**src/rtl/alu32_pkg.sv**
```systemverilog
// rtl/alu32_pkg.sv - mode codes and default width for the alu32 execute unit
package alu32_pkg;

   localparam int WIDTH = 32;

   localparam logic [3:0] ALU_NOP  = 4'd0;
   localparam logic [3:0] ALU_ADD  = 4'd1;
   localparam logic [3:0] ALU_SUB  = 4'd2;
   localparam logic [3:0] ALU_AND  = 4'd3;
   localparam logic [3:0] ALU_OR   = 4'd4;
   localparam logic [3:0] ALU_XOR  = 4'd5;
   localparam logic [3:0] ALU_SLL  = 4'd6;
   localparam logic [3:0] ALU_SRL  = 4'd7;
   localparam logic [3:0] ALU_SRA  = 4'd8;
   localparam logic [3:0] ALU_SLT  = 4'd9;
   localparam logic [3:0] ALU_SLTU = 4'd10;

endpackage

```
**src/rtl/alu32_shifter.sv**
```systemverilog
// rtl/alu32_shifter.sv - combinational barrel shifter (dir=0 left, dir=1 right; arith sign-fills right shifts)
module alu32_shifter #(
   parameter int WIDTH = 32,
   parameter int SW    = $clog2(WIDTH)
) (
   input  logic [WIDTH-1:0] data,
   input  logic [SW-1:0]    shamt,
   input  logic             dir,
   input  logic             arith,
   output logic [WIDTH-1:0] result
);

   logic fill;

   always_comb begin
      fill   = arith & data[WIDTH-1];
      result = data;
      for (int s = 0; s < SW; s++) begin
         if (shamt[s]) begin
            if (!dir) begin
               result = result << (1 << s);
            end else begin
               result = (result >> (1 << s)) | ({WIDTH{fill}} << (WIDTH - (1 << s)));
            end
         end
      end
   end

endmodule

```
**src/rtl/alu32.sv**
```systemverilog
// rtl/alu32.sv - 32-bit registered ALU; define ALU32_FLAGS_EN to add zero/carry/ovf flag outputs
module alu32 #(
   parameter int WIDTH = alu32_pkg::WIDTH
) (
   input  logic             clk,
   input  logic             rst_n,
   input  logic [WIDTH-1:0] A,
   input  logic [WIDTH-1:0] B,
   input  logic [3:0]       mode,
   output logic [WIDTH-1:0] X
`ifdef ALU32_FLAGS_EN
   ,
   output logic             zero,
   output logic             carry,
   output logic             ovf
`endif
);

   import alu32_pkg::*;

   localparam int SW = $clog2(WIDTH);

   logic             sub;
   logic [WIDTH-1:0] bop;
   logic [WIDTH-1:0] sum;
   logic [WIDTH-1:0] shift_res;
   logic [WIDTH-1:0] next_x;
   logic             slt;
   logic             sltu;

   // SUB reuses the adder as A + ~B + 1
   assign sub = (mode == ALU_SUB);
   assign bop = sub ? ~B : B;

`ifdef ALU32_FLAGS_EN
   logic cout;
   logic next_carry;
   logic next_ovf;
   assign {cout, sum} = {1'b0, A} + {1'b0, bop} + {{WIDTH{1'b0}}, sub};
`else
   assign sum = A + bop + {{(WIDTH-1){1'b0}}, sub};
`endif

   assign slt  = ($signed(A) < $signed(B));
   assign sltu = (A < B);

   alu32_shifter #(
      .WIDTH (WIDTH),
      .SW    (SW)
   ) u_shifter (
      .data   (A),
      .shamt  (B[SW-1:0]),
      .dir    (mode != ALU_SLL),
      .arith  (mode == ALU_SRA),
      .result (shift_res)
   );

   always_comb begin
      next_x = '0;
      case (mode)
         ALU_ADD,
         ALU_SUB:  next_x = sum;
         ALU_AND:  next_x = A & B;
         ALU_OR:   next_x = A | B;
         ALU_XOR:  next_x = A ^ B;
         ALU_SLL,
         ALU_SRL,
         ALU_SRA:  next_x = shift_res;
         ALU_SLT:  next_x = {{(WIDTH-1){1'b0}}, slt};
         ALU_SLTU: next_x = {{(WIDTH-1){1'b0}}, sltu};
         default:  next_x = '0;
      endcase
   end

   always_ff @(posedge clk) begin
      if (!rst_n) begin
         X <= '0;
      end else begin
         X <= next_x;
      end
   end

`ifdef ALU32_FLAGS_EN
   // bop is already inverted for SUB, so one overflow rule covers both
   always_comb begin
      next_carry = 1'b0;
      next_ovf   = 1'b0;
      if (mode == ALU_ADD || mode == ALU_SUB) begin
         next_carry = cout;
         next_ovf   = (A[WIDTH-1] == bop[WIDTH-1]) && (sum[WIDTH-1] != A[WIDTH-1]);
      end
   end

   always_ff @(posedge clk) begin
      if (!rst_n) begin
         zero  <= 1'b0;
         carry <= 1'b0;
         ovf   <= 1'b0;
      end else begin
         zero  <= (next_x == '0);
         carry <= next_carry;
         ovf   <= next_ovf;
      end
   end
`endif

endmodule

```
**config.mk**
```make
export PLATFORM = asap7
export DESIGN_NAME = alu32
export DESIGN_NICKNAME = d
export VERILOG_FILES = /design/src/rtl/alu32_pkg.sv /design/src/rtl/alu32_shifter.sv /design/src/rtl/alu32.sv
export SDC_FILE = /design/constraint.sdc
export NUM_CORES = 1
export LEC_CHECK = 0
export BUFFER_PORTS_ARGS = -buffer_cell BUFx2_ASAP7_75t_R
export CAP_MARGIN = 20
export CORE_ASPECT_RATIO = 1.4
export CORE_MARGIN = 0.75
export CORE_UTILIZATION = 25
export CORNER = BC
export CTS_CLUSTER_DIAMETER = 50
export DETAILED_ROUTE_END_ITERATION = 7
export GPL_TIMING_DRIVEN = 0
export MAX_ROUTING_LAYER = M5
export SLEW_MARGIN = 20
export SYNTH_ARGS = -nofsm -noshare
export SYNTH_HDL_FRONTEND = slang
export SYNTH_SLANG_ARGS = --single-unit
```
**constraint.sdc**
```tcl
# times in ps, capacitances in fF
create_clock -name clk -period 982 [get_ports clk]
set_input_delay 147.3 -clock clk [delete_from_list [all_inputs] [get_ports clk]]
set_output_delay 147.3 -clock clk [all_outputs]
set_load 5 [all_outputs]
```
==> results of run 1 <==
[area by class of cell]
class	instances	area (um^2)
Fill cell	3195	505.4
Multi-Input combinational cell	1305	147.0
Buffer	182	13.62
Sequential cell	32	9.331
Tap cell	230	6.707
Inverter	123	5.380
Timing Repair Buffer	72	5.249
Clock buffer	7	1.341
Clock inverter	1	0.1021
[layout by cell type (no fill, tap or decap), types with 42 or more instances in the layout]
cell,count
AND3x1,57
BUFx2,246
AND2x2,112
OA21x2,138
NAND2x1,84
OA211x2,64
OR3x1,59
AO21x1,209
XNOR2x2,96
NOR2x1,42
INVx1,123
[metal layers]
| layer | vias up | share of wire (%) | routed length [um] | GRT usage [%] |
|---|---|---|---|---|
| M7 | - | 0 | 0 | - |
| M3 | 1833 | 51 | 3745 | 24.39 |
| M6 | 0 | 0 | 0 | - |
| M4 | 399 | 12 | 859 | 2.692 |
| M2 | 9744 | 29 | 2159 | 20.21 |
| M1 | 6214 | - | - | - |
| M5 | 0 | 7.9 | 578 | 4.910 |
[power groups by stage]
stage | sequential [mW] | combinational, mW | clock [mW]
after floorplan | 0.0568 | 0.256 | 0
after global placement | 0.0570 | 0.309 | 0
after detailed placement | 0.0569 | 0.311 | 0
after CTS | 0.0555 | 0.311 | 0.0574
after global routing | 0.0556 | 0.323 | 0.0591
final | 0.0554 | 0.317 | 0.0559
[cell families after synthesis]
kind of cell / count (synthesis)
AO/OA/AOI/OAI: 665
adder cells (fa/ha/maj): 22
AND/OR/NAND/NOR: 509
flip-flops: 32
buffers and inverters: 305
XOR/XNOR: 109
[critical path: stages]
cell and delay, ps:
BUFx2 18, NOR2x2 21, AND3x1 23, BUFx3 23, BUFx3 28, BUFx3 32, XNOR2x2 30, FAx1 31
OR2x2 23, AND5x1 26, AO211x2 22, OA211x2 28, AO32x1 23, NOR2x1 22, OA211x2 32, AND4x1 15
OR3x1 21
[worst paths after layout]
| path | to | slack [ps] |
|---|---|---|
| min | X[27]$_SDFF_PN0_ | 163 |
| max | X[30]$_SDFF_PN0_ | 421 |
[stage by stage]
step,setup WS [ps],power (mW)
3_3_place_gp,385.3,0.3660
6_report,421.2,0.4287
5_1_grt,411.1,0.4377
3_5_place_dp,383.0,0.3675
2_1_floorplan,463.9,0.3131
4_1_cts,427.9,0.4238
==> impl_metrics.py, run 1 <==
metrics = {
    "synthesis": {
        "yosysWarnings": 1,
        "ys_seq_elements": 32,
        "syn_inst": 1642,
        "synth_top_cell_area_share_pct": 10.43,
        "seq_area_frac_synth_pct": 5.321,
        "synth_xor_area_share_pct": 9.968,
        "synth_area_um2": 175.4,
        "synth_cell_type_count": 46,
        "yosys_most_used_dff": "DFFHQNx1",
        "synthAdderAreaFrac_pct": 1.688,
        "synth_common_cells": "AO21x1, BUFx2, OA21x2",
        "synth_most_common_cell": "AO21x1",
        "synthSimpleGateAreaFrac_pct": 27.19,
        "synth_top_area_cell": "AO21x1",
        "synth_area_per_cell_um2": 0.1068,
        "async_reset_ff_share_pct": 0,
        "ys_top_cells_by_area": "AO21x1, XNOR2x2, OA21x2, BUFx2, AND2x2",
        "synth_comb_area_leader": "compound AO/OA/AOI/OAI gates",
        "synth_compound_area_share_pct": 45.00,
        "synth_fp_nets": 1713,
    },
    "clock_tree": {
        "cts_resized": 0,
        "root_buffer": "BUFx8",
        "path_clk_slew_ps": 11,
        "postCtsSetupBuffers": 0,
        "cts_buffer_depth": 2,
        "cts_buffers": 5,
        "cts_tree": "built",
        "ctsHoldBuffers": 0,
        "clock_sinks": 32,
        "htree_levels": 2,
    },
    "global_routing": {
        "grt_max_degree": 12,
        "grt_usage_pct": 14.07,
        "first_global_vias": 15480,
        "grt_pass1_wl_mm": 10.15,
        "overflow": 0,
    },
    "cells_and_area": {
        "antenna_cells": 0,
        "drive_above_1_share_pct": 48.14,
        "largest_register_ffs": 32,
        "instances_no_fill": 1952,
        "fin_area_um2": 188.8,
        "fin_nets": 1792,
        "reg_top3": "X (32)",
        "syn_to_final_growth_pct": 7.641,
        "final_core_util_pct": 27.19,
        "largest_register": "X",
    },
    "sta": {
        "maxSlewHeadroom_pct": 76.18,
        "rsz0062_at_grt": "false",
        "setup_viol": 0,
        "tightest_slew_ps": 76.23,
        "min_period_ps": 560.8,
        "post-route-period-util_pct": 57.11,
        "finalHoldWorstSlack_ps": 162.7,
        "hold_viol_final": 0,
        "max_freq_mhz": 1783,
        "final.setup.tns_ps": 0,
        "slew_viol_final": 0,
    },
    "routing": {
        "num_vias": 18190,
        "viasPerCell": 9.319,
        "totalWireLength_mm": 7.343,
        "firstDrtPassIters": 5,
        "post_drt_wl_per_cell_um": 3.762,
        "drc": 0,
        "final_antenna_net_count": 0,
        "drtIter0Drc": 596,
    },
    "pwr": {
        "p_int_mw": 0.2394,
        "p_comb_share_pct": 74.0,
        "swShare_pct": 44.13,
        "pwr-share-seq_pct": 12.9,
        "switchingPower_mw": 0.1892,
        "power_density_mw_per_mm2": 2271,
        "p_leak_nw": 122.3,
        "power_frac_clock_pct": 13.0,
        "ir_drop_uv": 853.0,
    },
    "placement": {
        "post-dp-hpwl_mm": 6.144,
        "place.port_buffers": 72,
        "dpl_cell_area_um2": 187.3,
        "gp_congestion": 0.8757,
        "dp_cells": 1944,
    },
    "floorplanning": {
        "die_area_um2": 784.3,
        "num_io_pins": 102,
        "coreArea_um2": 694.2,
        "start_util_pct": 25.26,
        "die_w_um": 23.88,
        "rows": 115,
        "die_h_um": 32.84,
    },
    "critical_path": {
        "crit_type": "in2reg",
        "crit_start": "mode[2]",
        "worstPathArrival_ps": 595,
        "cp_data_required_time_ps": 1016,
        "setup.worst_path.end_class": "flop",
        "startpoint_type": "input port",
        "path_max_fanout": 10,
    },
    "min_path": {
        "min_from": "B[27]",
        "holdPathStages": 5,
        "min_path_type": "in2reg",
    },
    "run_status": {
        "status": "complete, no violations",
    },
    "job": {
        "cap_viol_max_count": 0,
    },
}
(Power assumes the default switching activity.)
==> run 2: changes to the inputs <==
Clock period 982 ps to 485 ps, I/O delays scaled along.
==> run 2 against run 1 <==
Effect of this change:
- first-iteration DRC count shrank 1.2%
- global-route usage is the same
- sequential power grew 100%
- count of clock-buffer cells in the layout is the same
- highest routed layer unchanged
- critical path depth shrank 1
- non-clock buffer count shrank 1
- sequential share of layout area is essentially flat
- cell count is essentially flat
- utilization is essentially flat
- critical endpoint unchanged
- wire length shrank 0.65%
==> impl_metrics.py, run 2 (same netlist as run 1, synthesis figures left out) <==
metrics = {
    "placement": {
        "dp_cells": 1944,
        "post-dp-hpwl_mm": 6.144,
        "dpl_cell_area_um2": 187.3,
        "gp_congestion": 0.8757,
        "place.port_buffers": 72,
    },
    "critical_path": {
        "slowest_delay_ps": 34,
        "crit_start": "B[1]",
        "worstPathArrival_ps": 498,
        "cp_cell_sequence": "BUFx2 > BUFx2 > BUFx2 > BUFx2 > BUFx2 > XNOR2x2 > FAx1 > OR2x2 > AND5x1 > AO211x2 > OA211x2 > AO32x1 > NOR2x1 > OA211x2 > AND4x1 > OR3x1",
        "crit_type": "in2reg",
        "path_max_fanout": 10,
        "worst_path_most_repeated_cell": "BUFx2",
        "crit_family": "buffers and inverters",
        "startpoint_type": "input port",
        "crit_slowest_cell": "BUFx2",
        "crit_buf_inv": 5,
        "setup.worst_path.end_class": "flop",
        "cp_data_required_time_ps": 519,
    },
    "clock_tree": {
        "cts_buffers": 5,
        "htree_levels": 2,
        "root_buffer": "BUFx8",
        "clock_sinks": 32,
        "cts_tree": "built",
        "cts_buffer_depth": 2,
        "ctsHoldBuffers": 0,
        "path_clk_slew_ps": 11,
    },
    "cells_and_area": {
        "syn_to_final_growth_pct": 7.607,
        "fin_area_um2": 188.7,
        "reg_top3": "X (32)",
        "antenna_cells": 0,
        "fin_nets": 1791,
        "fillers": 3197,
        "largest_register_ffs": 32,
        "final_core_util_pct": 27.19,
        "instances_no_fill": 1951,
        "mostFrequentLayoutCells": "BUFx2, AO21x1, OA21x2",
        "largest_register": "X",
        "layout_commonest_cell": "BUFx2",
        "drive_above_1_share_pct": 48.11,
    },
    "floorplanning": {
        "coreArea_um2": 694.2,
        "start_util_pct": 25.26,
        "rows": 115,
        "die_h_um": 32.84,
        "die_w_um": 23.88,
        "die_area_um2": 784.3,
        "num_io_pins": 102,
    },
    "global_routing": {
        "grt_max_degree": 12,
        "grt_pass1_wl_mm": 10.15,
        "grt_usage_pct": 14.07,
        "overflow": 0,
        "first_global_vias": 15480,
    },
    "routing": {
        "drc": 0,
        "num_vias": 17960,
        "viasPerCell": 9.206,
        "wl_m3_mm": 3.745,
        "post_drt_wl_per_cell_um": 3.739,
        "firstDrtPassIters": 6,
        "final_antenna_net_count": 0,
        "totalWireLength_mm": 7.295,
        "routed-wl-m4_um": 875,
        "drt-m2-wl_mm": 2.124,
        "drtIter0Drc": 589,
    },
    "pwr": {
        "power_frac_clock_pct": 13.0,
        "swShare_pct": 44.12,
        "p_comb_share_pct": 74.0,
        "p_int_mw": 0.4847,
        "pwr-share-seq_pct": 12.9,
        "switchingPower_mw": 0.3828,
        "p_leak_nw": 122.2,
        "ir_drop_uv": 1724,
        "power_density_mw_per_mm2": 4598,
    },
    "sta": {
        "min_period_ps": 464.0,
        "slew_viol_final": 0,
        "hold_viol_final": 0,
        "rsz0062_at_grt": "false",
        "max_freq_mhz": 2155,
        "maxSlewHeadroom_pct": 75.61,
        "tightest_slew_ps": 78.06,
        "setup_viol": 0,
        "post-route-period-util_pct": 95.67,
    },
    "job": {
        "cap_viol_max_count": 0,
    },
    "run_status": {
        "status": "complete, no violations",
    },
    "min_path": {
        "min_path_type": "in2reg",
        "min_from": "B[27]",
    },
}
run 2: cell count changes in the layout (fill, tap and decap cells not counted), sizes merged:
cell	before	now
BUF	261	260
run 2: cell type report:
class | instances | area [um^2] | share of cell area, %
Timing Repair Buffer | 72 | 5.249 | 2.781
Inverter | 123 | 5.380 | 2.851
Clock buffer | 7 | 1.341 | 0.7108
Multi-Input combinational cell | 1305 | 147.0 | 77.92
Sequential cell | 32 | 9.331 | 4.945
Clock inverter | 1 | 0.1021 | 0.05408
Tap cell | 230 | 6.707 | 3.554
Buffer | 181 | 13.56 | 7.185
run 2: through the flow:
stage | TNS [ps] | hold slack, ps | power [mW] | setup slack (ps)
after detailed placement | -299.4 | 126.0 | 0.7439 | -39.42
after global placement | -272.2 | 125.3 | 0.7410 | -37.13
after floorplan | 0 | 99.04 | 0.6337 | 41.45
after global routing | 0 | 88.16 | 0.8859 | 18.84
after CTS | 0 | 85.04 | 0.8579 | 5.467
final | 0 | 87.91 | 0.8676 | 20.99
run 2: final timing paths:
check | to | depth (start not counted)
hold / removal | X[27]$_SDFF_PN0_ | 5
setup / recovery | X[30]$_SDFF_PN0_ | 16
run 2: routing by layer:
layer  vias up  share of wire (%)  track usage, %
M1        6212                  -               -
M5           0                7.5           4.910
M2        9574                 29           20.21
M7           -                  0               -
M6           0                  0               -
M4         354                 12           2.692
M3        1821                 51           24.39
run 2: timing repair:
action | in CTS | in global routing
setup buffers | 0 | 0
resized for setup | 0 | 2
setup endpoints to repair | 0 | 5
run 2: power groups by stage:
stage          Combinational, mW  Clock (mW)  Sequential (mW)
2_1_floorplan              0.519           0            0.115
3_3_place_gp               0.626           0            0.115
3_5_place_dp               0.629           0            0.115
4_1_cts                    0.629       0.116            0.112
5_1_grt                    0.654       0.120            0.113
6_report                   0.642       0.113            0.112
==> run 3: changes to the inputs <==
Settings changed: PLACE_DENSITY from default to 0.39.
==> run 3 against run 2 <==
Effect of this change:
- count of clock-buffer cells in the layout stayed put
- sequential power is essentially flat
- worst hold slack got worse by 2.9 ps
- flip-flop and latch count unchanged
- sequential share of layout area barely moved
- cell area grew 0.20%
- first-iteration DRC count is 21% lower
- utilization rose by 0.055 points
==> impl_metrics.py, run 3 (same netlist as run 1, synthesis figures left out) <==
metrics = {
    "placement": {
        "gp_congestion": 0.7451,
        "dp_cells": 1944,
        "dpl_cell_area_um2": 187.3,
        "dp_worst_setup_slack_ps": -47.03,
        "place.port_buffers": 72,
        "post-dp-hpwl_mm": 7.067,
    },
    "routing": {
        "drc": 0,
        "viasPerCell": 9.206,
        "totalWireLength_mm": 8.419,
        "post_drt_wl_per_cell_um": 4.315,
        "num_vias": 17960,
        "firstDrtPassIters": 4,
        "final_antenna_net_count": 0,
        "drtIter0Drc": 464,
    },
    "critical_path": {
        "worstPathArrival_ps": 497,
        "cp_data_required_time_ps": 514,
        "crit_slowest_cell": "BUFx2",
        "worst_path_most_repeated_cell": "BUFx2",
        "cp_cell_sequence": "BUFx2 > BUFx2 > BUFx2 > BUFx2 > BUFx2 > XNOR2x2 > FAx1 > OR2x2 > AND5x1 > AO211x2 > OA211x2 > AO32x1 > NOR2x1 > XNOR2x2 > AO21x1 > OA21x2",
        "startpoint_type": "input port",
        "setup.worst_path.end_class": "flop",
        "crit_family": "buffers and inverters",
        "slowest_delay_ps": 34,
        "path_max_fanout": 10,
        "crit_buf_inv": 5,
        "crit_type": "in2reg",
    },
    "clock_tree": {
        "root_buffer": "BUFx8",
        "cts_buffers": 5,
        "cts_buffer_depth": 2,
        "postCtsSetupBuffers": 0,
        "ctsHoldBuffers": 0,
        "htree_levels": 2,
        "clock_sinks": 32,
        "path_clk_slew_ps": 13,
        "cts_tree": "built",
    },
    "sta": {
        "slew_viol_final": 0,
        "fin_ws_ps": 17.50,
        "rsz0062_at_grt": "false",
        "maxSlewHeadroom_pct": 71.73,
        "hold_viol_final": 0,
        "min_period_ps": 467.5,
        "tightest_slew_ps": 90.46,
        "post-route-period-util_pct": 96.39,
        "max_freq_mhz": 2139,
        "final.setup.tns_ps": 0,
        "setup_viol": 0,
    },
    "min_path": {
        "holdPathStages": 5,
        "hold_end": "X[27]$_SDFF_PN0_",
        "min_from": "B[27]",
        "min_path_type": "in2reg",
    },
    "cells_and_area": {
        "largest_register_ffs": 32,
        "mostFrequentLayoutCells": "BUFx2, AO21x1, OA21x2",
        "antenna_cells": 0,
        "reg_top3": "X (32)",
        "fin_area_um2": 189.1,
        "instances_no_fill": 1951,
        "layout_commonest_cell": "BUFx2",
        "drive_above_1_share_pct": 48.11,
        "largest_register": "X",
        "syn_to_final_growth_pct": 7.824,
        "fin_nets": 1791,
    },
    "floorplanning": {
        "coreArea_um2": 694.2,
        "num_io_pins": 102,
        "start_util_pct": 25.26,
        "die_w_um": 23.88,
        "die_area_um2": 784.3,
        "die_h_um": 32.84,
        "rows": 115,
    },
    "job": {
        "cap_viol_max_count": 0,
    },
    "global_routing": {
        "overflow": 0,
        "grt_max_degree": 20,
        "grt_usage_pct": 16.27,
        "first_global_vias": 15210,
        "grt_pass1_wl_mm": 11.30,
    },
    "pwr": {
        "fin_total_pwr_mw": 0.9130,
        "power_density_mw_per_mm2": 4829,
        "ir_drop_uv": 2422,
        "p_leak_nw": 122.6,
    },
    "run_status": {
        "status": "complete, no violations",
    },
}
-- run 3: cell count changes in the layout (fill, tap and decap cells not counted) --
cell	change
BUFx12	-2
BUFx24	+2
BUFx3	+1
BUFx4f	-1
-- run 3: power by group --
group,internal [mW],total [mW],leakage (nW),switching (mW)
combinational,0.299,0.654,116,0.355
sequential,0.110,0.112,5.22,0.00208
clock,0.103,0.147,1.76,0.0438
-- run 3: metal layers --
layer  routed length [um]  track usage, %  vias to the layer above
M1                      -               -                     6212
M6                      0               -                        0
M2                   3038           26.00                    10350
M3                   4614           29.69                     1227
M4                    481          0.9691                      175
M5                    285           2.896                        0
M7                      0               -                        -
-- run 3: worst min-delay path, delay by kind of cell --
kind | cells | cell delay, ps
AOI/OAI and AO/OA | 4 | 43
buffers and inverters | 1 | 17
-- run 3: cell type report --
type	instances	area [um^2]
timing repair buffer	72	5.249
fill	3433	505.1
multi-input combinational	1305	147.0
buffer	181	13.53
tap	230	6.707
inverter	123	5.380
clock buffer	7	1.750
sequential	32	9.331
clock inverter	1	0.1021
-- run 3: through the flow --
step | utilization [%] | hold WS (ps)
6_report | 27.24 | 85.02
5_1_grt | 27.24 | 85.81
4_1_cts | 27.24 | 81.57
3_5_place_dp | 26.99 | 124.9
3_3_place_gp | 26.99 | 124.6
2_1_floorplan | - | 99.04
-- run 3: worst max-delay path by stage --
stage | start | endpoint | cells past startpoint
6_report | B[1] | X[18]$_SDFF_PN0_ | 16
5_1_grt | B[1] | X[18]$_SDFF_PN0_ | 16
4_1_cts | B[1] | X[18]$_SDFF_PN0_ | 16
3_5_place_dp | mode[2] | X[30]$_SDFF_PN0_ | 17
3_3_place_gp | mode[2] | X[18]$_SDFF_PN0_ | 17
2_1_floorplan | mode[3] | X[26]$_SDFF_PN0_ | 17
-- run 3: what timing repair did --
item                                    4_1_cts  5_1_grt
hold endpoints to repair                      0        0
resized for setup                             0        0
endpoints found under the setup margin        1        0
